$ cat src/rtl/irq_controller.sv
// irq_controller: 24-source edge-triggered interrupt controller.
// Each source is (optionally) synchronized, rising-edge detected into a
// pending register, qualified by a mask, and the lowest eligible index is
// offered to the processor through a req/ack/eoi handshake.
//
// Handshake: int_req stays high with int_vec stable until int_ack is seen
// (one-cycle pulse); the controller is then busy until an eoi pulse.
// int_ack outside the request phase and eoi outside service are ignored.
module irq_controller #(
  parameter int SYNC_EN = 1
) (
  input  logic        clk,
  input  logic        rst,
  input  logic [23:0] irq,
  input  logic        cfg_we,
  input  logic [1:0]  cfg_addr,
  input  logic [11:0] cfg_wdata,
  output logic [11:0] cfg_rdata,
  output logic        int_req,
  output logic [4:0]  int_vec,
  input  logic        int_ack,
  input  logic        eoi,
  output logic        busy,
  output logic [1:0]  dbg_state_o
);

  localparam logic [1:0] ST_IDLE    = 2'd0;
  localparam logic [1:0] ST_REQ     = 2'd1;
  localparam logic [1:0] ST_SERVICE = 2'd2;

  logic [23:0] irq_s;
  logic [23:0] prev_q;
  logic [23:0] rise;
  logic [23:0] mask_q, mask_d;
  logic [23:0] pending_q, pending_d;
  logic [23:0] clr;
  logic [23:0] elig;
  logic [4:0]  win_idx;
  logic        win_any;
  logic [1:0]  state_q, state_d;
  logic [4:0]  int_vec_q, int_vec_d;

  // Optional two-flop synchronizer; reset to ones so sources held high
  // through reset never look like a fresh edge.
  generate
    if (SYNC_EN != 0) begin : g_sync
      logic [23:0] sync1_q;
      logic [23:0] sync2_q;

      // Two-stage metastability filter on every source.
      always_ff @(posedge clk or negedge rst) begin
        if (!rst) begin
          sync1_q <= '1;
          sync2_q <= '1;
        end else begin
          sync1_q <= irq;
          sync2_q <= sync1_q;
        end
      end

      assign irq_s = sync2_q;
    end else begin : g_nosync
      assign irq_s = irq;
    end
  endgenerate

  // Previous-cycle copy of the (synchronized) sources for edge detection.
  always_ff @(posedge clk or negedge rst) begin
    if (!rst) begin
      prev_q <= '1;
    end else begin
      prev_q <= irq_s;
    end
  end

  assign rise = irq_s & ~prev_q;

  // Write-1-to-clear vector built from pending-register writes.
  always_comb begin
    clr = '0;
    if (cfg_we) begin
      if (cfg_addr == 2'd2) clr[11:0]  = cfg_wdata;
      if (cfg_addr == 2'd3) clr[23:12] = cfg_wdata;
    end
  end

  // Mask register next-state: each write loads one half.
  always_comb begin
    mask_d = mask_q;
    if (cfg_we) begin
      if (cfg_addr == 2'd0) mask_d[11:0]  = cfg_wdata;
      if (cfg_addr == 2'd1) mask_d[23:12] = cfg_wdata;
    end
  end

  // Pending next-state: clears first, new edges win over clears, and an
  // accepted request clears its own bit regardless of a same-cycle edge.
  always_comb begin
    pending_d = (pending_q & ~clr) | rise;
    if (state_q == ST_REQ && int_ack) begin
      pending_d[int_vec_q] = 1'b0;
    end
  end

  assign elig = pending_q & mask_q;

  // Fixed priority: the lowest eligible index wins.
  always_comb begin
    win_idx = 5'd0;
    win_any = 1'b0;
    for (int i = 0; i < 24; i++) begin
      if (elig[i] && !win_any) begin
        win_idx = 5'(i);
        win_any = 1'b1;
      end
    end
  end

  // Handshake FSM next-state and vector latch.
  always_comb begin
    state_d   = state_q;
    int_vec_d = int_vec_q;
    case (state_q)
      ST_IDLE: begin
        if (win_any) begin
          int_vec_d = win_idx;
          state_d   = ST_REQ;
        end
      end
      ST_REQ: begin
        if (int_ack) state_d = ST_SERVICE;
      end
      ST_SERVICE: begin
        if (eoi) state_d = ST_IDLE;
      end
      default: begin
        state_d = ST_IDLE;
      end
    endcase
  end

  // Register update for all controller state.
  always_ff @(posedge clk or negedge rst) begin
    if (!rst) begin
      state_q   <= ST_IDLE;
      int_vec_q <= 5'd0;
      mask_q    <= '0;
      pending_q <= '0;
    end else begin
      state_q   <= state_d;
      int_vec_q <= int_vec_d;
      mask_q    <= mask_d;
      pending_q <= pending_d;
    end
  end

  // Register readback mux.
  always_comb begin
    case (cfg_addr)
      2'd0:    cfg_rdata = mask_q[11:0];
      2'd1:    cfg_rdata = mask_q[23:12];
      2'd2:    cfg_rdata = pending_q[11:0];
      default: cfg_rdata = pending_q[23:12];
    endcase
  end

  assign int_req     = (state_q == ST_REQ);
  assign busy        = (state_q == ST_SERVICE);
  assign int_vec     = int_vec_q;
  assign dbg_state_o = state_q;

endmodule

$ cat config.mk
export PLATFORM = asap7
export DESIGN_NAME = irq_controller
export DESIGN_NICKNAME = d
export VERILOG_FILES = /design/src/rtl/irq_controller.sv
export SDC_FILE = /design/constraint.sdc
export NUM_CORES = 1
export LEC_CHECK = 0
export ABC_AREA = 1
export BUFFER_PORTS_ARGS = -buffer_cell BUFx4_ASAP7_75t_R
export CAP_MARGIN = 20
export CORE_MARGIN = 1
export CORE_UTILIZATION = 45
export CORNER = BC
export CTS_CLUSTER_SIZE = 10
export DETAILED_ROUTE_END_ITERATION = 10
export HOLD_SLACK_MARGIN = 3.0
export PLACE_DENSITY = 0.65
export SYNTH_ARGS = -nofsm -noshare
export SYNTH_HDL_FRONTEND = slang
export SYNTH_SLANG_ARGS = --single-unit
$ cat constraint.sdc
# times in ps, capacitances in fF
create_clock -name clk -period 290 [get_ports clk]
set_input_delay 14.5 -clock clk [delete_from_list [all_inputs] [get_ports clk]]
set_output_delay 14.5 -clock clk [all_outputs]
set_load 5 [all_outputs]
==> impl_metrics.csv, run 1 <==
group,metric,value,unit
route,vias,6100,
logic_synthesis,ys_seq_area_share,57.3,%
power,power_density,19100,mW/mm^2
logic_synthesis,yosysWarnings,1,
logic_synthesis,yosysTopAreaCell,"DFFASRHQNx1",
sta,setup_viol,0,
place,placed_cells,816,
worst_setup_path,slowest_stage,"DFFASRHQNx1",
logic_synthesis,synth_top_area_share,57.3,%
worst_setup_path,cp_common_cell,"NOR2x2",
sta,relSlewSlack,57.7,%
logic_synthesis,syn-cell-area,84.1,sq um
power,power.switching,0.773,mW
power,power_frac_seq,33.4,%
worst_setup_path,cpPeakStageDelay,49,ps
hold_path,hold_end,"mask_q[15]$_DFFE_PN0P_",
hold_path,holdCritStartpoint,"cfg_wdata[3]",
run,maxCapViolCount,0,
final_layout,nets,925,
worst_setup_path,critPathTopFamily,"simple AND/OR/NAND/NOR gates",
final_layout,layout.area.seq,48.1,sq um
worst_setup_path,r2r_cells,10,
clocking,cts_tree,"done",
route,ant_nets,0,
clocking,clk_pin_slew,11,ps
worst_setup_path,r2r_end,"dbg_state_o[0]$_DFFE_PN0P_",
worst_setup_path,path_cells,"NOR2x2 -> NOR2x2 -> NAND2x2 -> NOR2x2 -> NAND3x2 -> NOR2x2 -> NAND3x2 -> OAI21x1 -> OAI21x1 -> BUFx2",
final_layout,area_growth,36.2,%
global_route,grt_pass1_vias,5871,
clocking,cts_buffers,17,
sta,tightest_slew,135,ps
route,finalWirelength,1800,um
worst_setup_path,rrSetupSlack,61,ps
worst_setup_path,criticalPathCategory,"reg -> reg",
sta,post-route-period-util,79.0,%
logic_synthesis,synth_cell_types,24,
worst_setup_path,crit_arrival,274,ps
sta,finalWorstPathRequiredPeriod,229,ps
worst_setup_path,r2r_start,"pending_q[0]$_DFF_PN0_",
floorplan,dieArea,245,sq um
clocking,cts.sinks,127,
final_layout,multiInputGateArea,28.8,sq um
power,p_total,2.19,mW
clocking,clk_latency,63,ps
floorplan,initial_core_util,45.8,%
logic_synthesis,ys_seq_elements,127,
floorplan,io_pins,64,
worst_setup_path,cp-startpoint,"pending_q[0]$_DFF_PN0_",
sta,fmax,4370,MHz
route,routedWlPerCell,1.81,um
clocking,cts_max_level,4,
power,p_clk_share,34.6,%
floorplan,placementRows,50,
final_layout,fillCellCount,939,
hold_path,hp-class,"in -> reg",
route,drc,0,
floorplan,core-area,184,sq um
worst_setup_path,cp.required,335,ps
hold_path,min_delay_path_depth,5,
route,drt-initial-drc-count,171,
sta,finalMaxSlewViolations,0,
clocking,cts_max_path_buffers,2,
worst_setup_path,crit_path_start_kind,"flip-flop",
final_layout,antenna_cells,0,
floorplan,die_y,15.7,um
sta,finalHoldViolations,0,
place,gp_congestion,0.575,
route,first_pass_iters,3,
worst_setup_path,cp_num_buf_inv,1,
global_route,grt_max_degree,39,
global_route,grt.total_usage,9.42,%
worst_setup_path,worstSetupEndpointType,"flip-flop",
final_layout,final_cell_mix,"150 x BUFx2, 130 x INVx1, 127 x DFFASRHQNx1, 127 x TIEHIx1, 64 x BUFx4",
sta,fin_setup_tns,0,ps
sta,skew,5.88,ps
power,power_frac_comb,32.0,%
place,postPlaceCellArea,98.4,sq um
sta,rsz0062_at_grt,"false",
floorplan,die_w,15.7,um
power,internal-power,1.41,mW
final_layout,layout-drive-gt1-share,31.1,%
worst_setup_path,cp_max_fo,7,
place,port_buffers,63,
global_route,overflow,0,
clocking,cts_root_buf,"BUFx4",
logic_synthesis,syn-instance-count,537,
logic_synthesis,post_synth.cell_area_avg,0.157,sq um
final_layout,stdcell_count,995,
clocking,cts_resized,0,
power,vdd_ir_drop_max,0.00634,V
global_route,grt_pass1_wl,2890,um
power,swShare,35.3,%
route,avgViaCountPerCell,6.13,
place,dpl.hpwl,1200,um
logic_synthesis,synth_area_leaders,"DFFASRHQNx1 57%, INVx1 6.8%, NOR2x1 5.0%, AOI21x1 4.9%, AOI22x1 4.5%",
final_layout,post-route-util,62.3,%
final_layout,final_common_cell,"BUFx2",
power,p_leak,51.1,nW
run_status,status,"completed",
final_layout,final_cell_area,115,sq um
-- registers in the layout, indices dropped and copies added, names as in the netlist --
signal / flops
g_sync.sync1_q: 24
g_sync.sync2_q: 24
mask_q: 24
pending_q: 24
prev_q: 24
int_vec: 5
dbg_state_o: 2
-- tightest hold or removal path: cells and delay by family --
family / cells / cell delay, ps
buf+inv: 3 / 39
compound gates: 1 / 14
simple gates: 1 / 11
-- what timing repair did --
action,4_1_cts,5_1_grt
hold buffers,138,9
setup buffers,0,0
endpoints found under the hold margin,95,10
-- routing by layer --
metal  wire length (um)  track usage [%]  part of all wire, %
M5                   48             2.54                  2.7
M3                  924             19.3                   51
M7                    0                0                    0
M4                  191             3.41                   11
M2                  631             20.9                   35
M6                    0                0                    0
-- logic make-up (layout without fill, tap and decap cells) --
logic type	after synthesis	count (layout)	share of synthesized area (%)
other cells	1	127	0.0520
buf+inv	150	382	8.48
flops	127	127	57.3
simple gates	128	128	15.7
compound gates	131	131	18.5
-- per-stage QoR --
stage                     hold slack [ps]  worst slack (ps)
after floorplan                     -11.3              79.0
after global placement               20.7              72.5
after detailed placement             20.8              67.5
after CTS                            3.05              60.1
after global routing                 4.10              50.1
final                                5.56              60.9
-- Yosys cell counts --
master       instances
AND2x2               4
NOR2x1              48
INVx1              130
OR4x1               24
AND3x4               1
OA21x2               5
NAND2x2              2
AOI22x1             26
AND3x1              15
INVx2                1
BUFx2               19
AO221x1             11
NAND3x2              2
AOI21x1             35
AO22x1              11
OAI22x1              1
AO21x1              31
DFFASRHQNx1        127
NAND2x1             16
NOR2x2              12
NOR3x1               2
OAI21x1             11
NAND3x1              2
TIEHIx1              1
-- worst max-delay path by stage --
stage,depth (start not counted),to,slack (ps)
after CTS,10,dbg_state_o[0]$_DFFE_PN0P_,60
after floorplan,10,int_vec[3]$_DFFE_PN0P_,79
after global routing,10,dbg_state_o[0]$_DFFE_PN0P_,50
final,10,dbg_state_o[0]$_DFFE_PN0P_,61
after detailed placement,10,int_vec[2]$_DFFE_PN0P_,67
after global placement,10,int_vec[2]$_DFFE_PN0P_,73
-- area by class of cell --
cell class | instances | share of cell area (%)
clock buffer | 26 | 4.30
clock inverter | 6 | 0.446
inverter | 131 | 5.02
multi-input combinational | 259 | 25.1
sequential | 127 | 42.0
tap | 100 | 2.55
tie | 127 | 4.85
timing repair buffer | 219 | 15.7
-- power groups by stage --
| stage | registers [mW] | logic [mW] | clock network, mW |
|---|---|---|---|
| after floorplan | 0.735 | 0.499 | 0 |
| after global placement | 0.739 | 0.648 | 0 |
| after detailed placement | 0.742 | 0.651 | 0 |
| after CTS | 0.731 | 0.696 | 0.761 |
| after global routing | 0.736 | 0.732 | 0.783 |
| final | 0.731 | 0.700 | 0.756 |
No activity file was read; power rests on OpenSTA's default activity.
==> inputs of run 2 (changes only) <==
- clock period: 290 -> 220 ps (I/O delays scaled with it)
==> run 2 against run 1 <==
  * Die area did not move
  * Utilization rose by 1.2 points
  * Non-clock buffer count up 20
  * Largest power group unchanged
  * Via count grew 2.1%
  * Sequential power up 32%
  * Clock skew decreased by 2.1 ps
  * Hold slack got worse by 2.0 ps
  * Sequential share of layout area fell by 0.76 points
==> impl_metrics.csv, run 2 (synthesis gave the netlist of run 1 again) <==
group,metric,value,unit
route,drc,0,
worst_setup_path,rrSetupSlack,6,ps
run,maxCapViolCount,0,
route,first_pass_iters,4,
route,drt-initial-drc-count,225,
worst_setup_path,r2r_end,"dbg_state_o[0]$_DFFE_PN0P_",
sta,setup_viol,0,
worst_setup_path,cp-startpoint,"pending_q[1]$_DFF_PN0_",
worst_setup_path,crit_path_start_kind,"flip-flop",
floorplan,io_pins,64,
clocking,clk_latency,62,ps
route,finalWirelength,1830,um
sta,fmax,4680,MHz
worst_setup_path,cp.required,266,ps
clocking,clk_pin_slew,11,ps
clocking,cts_max_level,4,
floorplan,dieArea,245,sq um
sta,post-route-period-util,97.1,%
sta,skew,3.79,ps
global_route,grt.total_usage,9.63,%
clocking,cts_max_path_buffers,2,
clocking,cts_buffers,17,
global_route,grt_max_degree,31,
power,vdd_ir_drop_max,0.00822,V
route,vias,6229,
worst_setup_path,r2r_start,"pending_q[1]$_DFF_PN0_",
floorplan,die_w,15.7,um
worst_setup_path,worstSetupEndpointType,"flip-flop",
floorplan,core-area,184,sq um
place,dpl.hpwl,1240,um
worst_setup_path,cp_max_fo,7,
clocking,cts_tree,"done",
final_layout,final_cell_mix,"159 x BUFx2, 130 x INVx1, 127 x DFFASRHQNx1, 127 x TIEHIx1, 64 x BUFx4",
sta,finalMaxSlewViolations,0,
global_route,grt_pass1_wl,2980,um
place,port_buffers,63,
route,ant_nets,0,
final_layout,layout-drive-gt1-share,32.7,%
hold_path,hp-class,"in -> async",
power,power_density,25200,mW/mm^2
sta,finalWorstPathRequiredPeriod,214,ps
sta,rsz0062_at_grt,"true",
floorplan,placementRows,50,
final_layout,area_growth,38.8,%
route,routedWlPerCell,1.80,um
final_layout,final_common_cell,"BUFx2",
global_route,overflow,0,
power,p_leak,53.1,nW
clocking,cts_root_buf,"BUFx4",
global_route,grt_pass1_vias,5987,
worst_setup_path,r2r_cells,10,
worst_setup_path,crit_arrival,260,ps
sta,relSlewSlack,58.4,%
sta,fin_setup_tns,0,ps
worst_setup_path,cp-endpoint,"dbg_state_o[0]$_DFFE_PN0P_",
run_status,status,"completed",
floorplan,initial_core_util,45.8,%
worst_setup_path,criticalPathCategory,"reg -> reg",
final_layout,post-route-util,63.5,%
final_layout,nets,945,
route,avgViaCountPerCell,6.14,
sta,finalHoldViolations,0,
sta,tightest_slew,133,ps
clocking,cts.sinks,127,
final_layout,antenna_cells,0,
place,gp_congestion,0.574,
floorplan,die_y,15.7,um
-- run 2: cell count changes in the layout (fill, tap and decap cells not counted) --
cell,previous run,this run
NOR2x2,12,13
BUFx3,8,13
BUFx12,5,6
NOR2x1,48,47
INVx5,1,4
AND2x4,0,1
BUFx6f,1,4
BUFx2,150,159
INVx3,2,1
AND2x2,4,3
-- run 2: how the worst min path moves through the flow --
stage | start | endpoint | cells past startpoint
after CTS | cfg_addr[0] | pending_q[8]$_DFF_PN0_ | 4
after detailed placement | irq[20] | g_sync.sync1_q[20]$_DFF_PN1_ | 1
after floorplan | rst | g_sync.sync1_q[0]$_DFF_PN1_ | 0
after global routing | rst | int_vec[3]$_DFFE_PN0P_ | 5
final | rst | int_vec[3]$_DFFE_PN0P_ | 5
after global placement | irq[23] | g_sync.sync1_q[23]$_DFF_PN1_ | 1
-- run 2: worst max-delay path: stages, from the launching register on --
cell and delay [ps]:
DFFASRHQNx1 49, NOR2x2 15, NOR2x2 11, NAND2x2 14, NOR2x2 14, NAND3x2 13, NOR2x2 15, NAND3x2 14
OAI21x1 25, OAI21x1 10, BUFx2 14
-- run 2: power breakdown --
group	leakage, nW	switching [mW]	internal (mW)
clock network	5.30	0.379	0.655
logic	32.6	0.571	0.374
registers	15.2	0.0914	0.871
total	53.1	1.04	1.90
-- run 2: timing repair --
action,4_1_cts,5_1_grt
hold buffers,159,0
endpoints found under the setup margin,0,4
setup buffers,0,4
endpoints found under the hold margin,110,0
resized for setup,0,2
-- run 2: metal layers --
metal  vias to the layer above  track usage [%]  routed length (um)
M4                          52             3.24                 194
M5                           0             2.41                  45
M1                        2333                -                   -
M3                         391             19.9                 933
M6                           0                0                   0
M2                        3453             21.5                 652
M7                           -                0                   0
-- run 2: metrics by stage --
stage / hold slack, ps / cell area, sq um / std cells / setup slack (ps) / power [mW]
4_1_cts: 4.92 / 116 / 1011 / 4.55 / 2.94
3_5_place_dp: 17.3 / 98.9 / 820 / 10.5 / 1.84
6_report: 3.54 / 117 / 1015 / 6.41 / 2.94
2_1_floorplan: -14.8 / 89.6 / 663 / 9.02 / 1.63
5_1_grt: 4.07 / 117 / 1015 / -2.75 / 3.03
3_3_place_gp: 17.2 / 98.9 / 820 / 15.1 / 1.83
-- run 2: area by class of cell --
class	instances	area, sq um
fill	928	67.1
sequential	127	48.1
multi-input combinational	259	28.9
timing repair buffer	239	19.7
inverter	131	5.74
tie	127	5.55
clock buffer	24	4.94
tap	100	2.92
clock inverter	8	0.744
==> inputs of run 3 (changes only) <==
- RECOVER_POWER: not set -> 50
==> run 3 against run 2 <==
  * Die area stayed put
  * Routed wire length is 0.16% lower
  * Final cell count stayed put
  * Non-clock buffer count stayed put
  * Critical path depth stayed put
  * Design area is 0.20% lower
  * First-iteration DRC count is 8.0% lower
  * Setup slack better by 0.32 ps
  * Total power hardly changed
  * Sequential share of layout area is 0.083 points higher
  * Combinational power hardly changed
==> impl_metrics.csv, run 3 (synthesis gave the netlist of run 1 again) <==
group,metric,value,unit
route,ant_nets,0,
hold_path,holdCritStartpoint,"cfg_wdata[9]",
place,dpl.hpwl,1240,um
floorplan,die_w,15.7,um
clocking,cts_buffers,17,
worst_setup_path,slowest_stage,"DFFASRHQNx1",
clocking,clk_pin_slew,13,ps
worst_setup_path,r2r_end,"dbg_state_o[0]$_DFFE_PN0P_",
worst_setup_path,cp_common_cell,"NOR2x2",
route,routedWlPerCell,1.80,um
global_route,overflow,0,
worst_setup_path,cpPeakStageDelay,49,ps
hold_path,min_delay_path_depth,5,
run,maxCapViolCount,0,
floorplan,initial_core_util,45.8,%
route,first_pass_iters,4,
final_layout,stdcell_count,1015,
route,vias,6253,
run_status,status,"completed",
worst_setup_path,crit_arrival,260,ps
floorplan,placementRows,50,
place,gp_congestion,0.574,
power,power_density,25300,mW/mm^2
worst_setup_path,worstSetupEndpointType,"flip-flop",
place,port_buffers,63,
final_layout,layout-drive-gt1-share,32.7,%
final_layout,fillCellCount,932,
sta,tightest_slew,131,ps
route,drt-initial-drc-count,207,
final_layout,post-route-util,63.4,%
floorplan,core-area,184,sq um
sta,finalHoldViolations,0,
sta,skew,3.69,ps
clocking,cts_max_path_buffers,2,
route,finalWirelength,1820,um
floorplan,io_pins,64,
global_route,grt.total_usage,9.63,%
worst_setup_path,r2r_start,"pending_q[1]$_DFF_PN0_",
clocking,clk_latency,62,ps
sta,fmax,4690,MHz
clocking,cts_max_level,4,
worst_setup_path,criticalPathCategory,"reg -> reg",
clocking,cts_tree,"done",
worst_setup_path,cp_max_fo,7,
worst_setup_path,rrSetupSlack,7,ps
worst_setup_path,cp.required,266,ps
sta,setup_ws,6.72,ps
power,p_leak,52.8,nW
route,drc,0,
hold_path,hold_end,"mask_q[21]$_DFFE_PN0P_",
sta,fin_setup_tns,0,ps
final_layout,final_common_cell,"BUFx2",
final_layout,layout.area.seq,48.1,sq um
final_layout,final_cell_mix,"163 x BUFx2, 130 x INVx1, 127 x DFFASRHQNx1, 127 x TIEHIx1, 64 x BUFx4",
place,placed_cells,820,
final_layout,antenna_cells,0,
power,vdd_ir_drop_max,0.00824,V
clocking,cts_root_buf,"BUFx4",
sta,finalWorstPathRequiredPeriod,213,ps
final_layout,multiInputGateArea,28.9,sq um
worst_setup_path,path_cells,"NOR2x2 -> NOR2x2 -> NAND2x2 -> NOR2x2 -> NAND3x2 -> NOR2x2 -> NAND3x2 -> OAI21x1 -> OAI21x1 -> BUFx2",
sta,relSlewSlack,59.0,%
sta,rsz0062_at_grt,"true",
route,avgViaCountPerCell,6.16,
sta,finalMaxSlewViolations,0,
worst_setup_path,cp_num_buf_inv,1,
global_route,grt_pass1_wl,2980,um
final_layout,nets,945,
hold_path,hp-class,"in -> reg",
worst_setup_path,critPathTopFamily,"simple AND/OR/NAND/NOR gates",
sta,post-route-period-util,96.9,%
clocking,cts.sinks,127,
place,dp_worst_setup_slack,10.5,ps
worst_setup_path,crit_path_start_kind,"flip-flop",
sta,setup_viol,0,
floorplan,dieArea,245,sq um
floorplan,die_y,15.7,um
global_route,grt_max_degree,31,
global_route,grt_pass1_vias,5987,
power,p_total,2.94,mW
final_layout,area_growth,38.5,%
worst_setup_path,r2r_cells,10,
run 3: worst max path at each step:
stage / from / end / cells past startpoint
after detailed placement: pending_q[0]$_DFF_PN0_ / int_vec[0]$_DFFE_PN0P_ / 11
after global routing: pending_q[0]$_DFF_PN0_ / dbg_state_o[0]$_DFFE_PN0P_ / 10
after floorplan: pending_q[0]$_DFF_PN0_ / int_vec[3]$_DFFE_PN0P_ / 10
after CTS: pending_q[0]$_DFF_PN0_ / dbg_state_o[0]$_DFFE_PN0P_ / 10
final: pending_q[1]$_DFF_PN0_ / dbg_state_o[0]$_DFFE_PN0P_ / 10
after global placement: pending_q[0]$_DFF_PN0_ / int_vec[0]$_DFFE_PN0P_ / 11
run 3: area by class of cell:
| cell class | count | share of cell area [%] |
|---|---|---|
| flip-flops and latches | 127 | 41.4 |
| tie cells | 127 | 4.77 |
| multi-input cells | 259 | 24.8 |
| repair buffers | 239 | 16.8 |
| clock inverters | 8 | 0.639 |
| inverters | 131 | 4.93 |
| clock buffers | 24 | 4.25 |
| well taps | 100 | 2.50 |
run 3: report_power, final:
part / internal, mW / switching (mW) / leakage [nW] / total [mW]
registers: 0.872 / 0.0915 / 15.2 / 0.963
logic: 0.372 / 0.570 / 32.4 / 0.942
clock network: 0.655 / 0.380 / 5.30 / 1.03
run 3: timing repair:
action,CTS,global route
resized for setup,0,2
setup buffers,0,4
hold endpoints to repair,110,0
setup endpoints to repair,0,4
hold buffers,159,0
run 3: stage by stage:
stage / area, sq um / hold WS (ps)
after floorplan: 89.6 / -14.8
after global placement: 98.9 / 17.2
after detailed placement: 98.9 / 17.3
after CTS: 116 / 4.92
after global routing: 116 / 4.11
final: 116 / 5.95
run 3: layer usage:
| layer | share of wire [%] | up-vias | track usage (%) | wire length [um] |
|---|---|---|---|---|
| M3 | 51 | 389 | 19.9 | 937 |
| M5 | 2.4 | 0 | 2.41 | 44 |
| M2 | 36 | 3473 | 21.5 | 652 |
| M7 | 0 | - | 0 | 0 |
| M4 | 10 | 58 | 3.24 | 187 |
| M6 | 0 | 0 | 0 | 0 |
| M1 | - | 2333 | - | - |
run 3: worst min-delay path: cells and delay by family:
family                 cells  cell delay (ps)
buffers and inverters      4               53
AOI/OAI and AO/OA          1               16
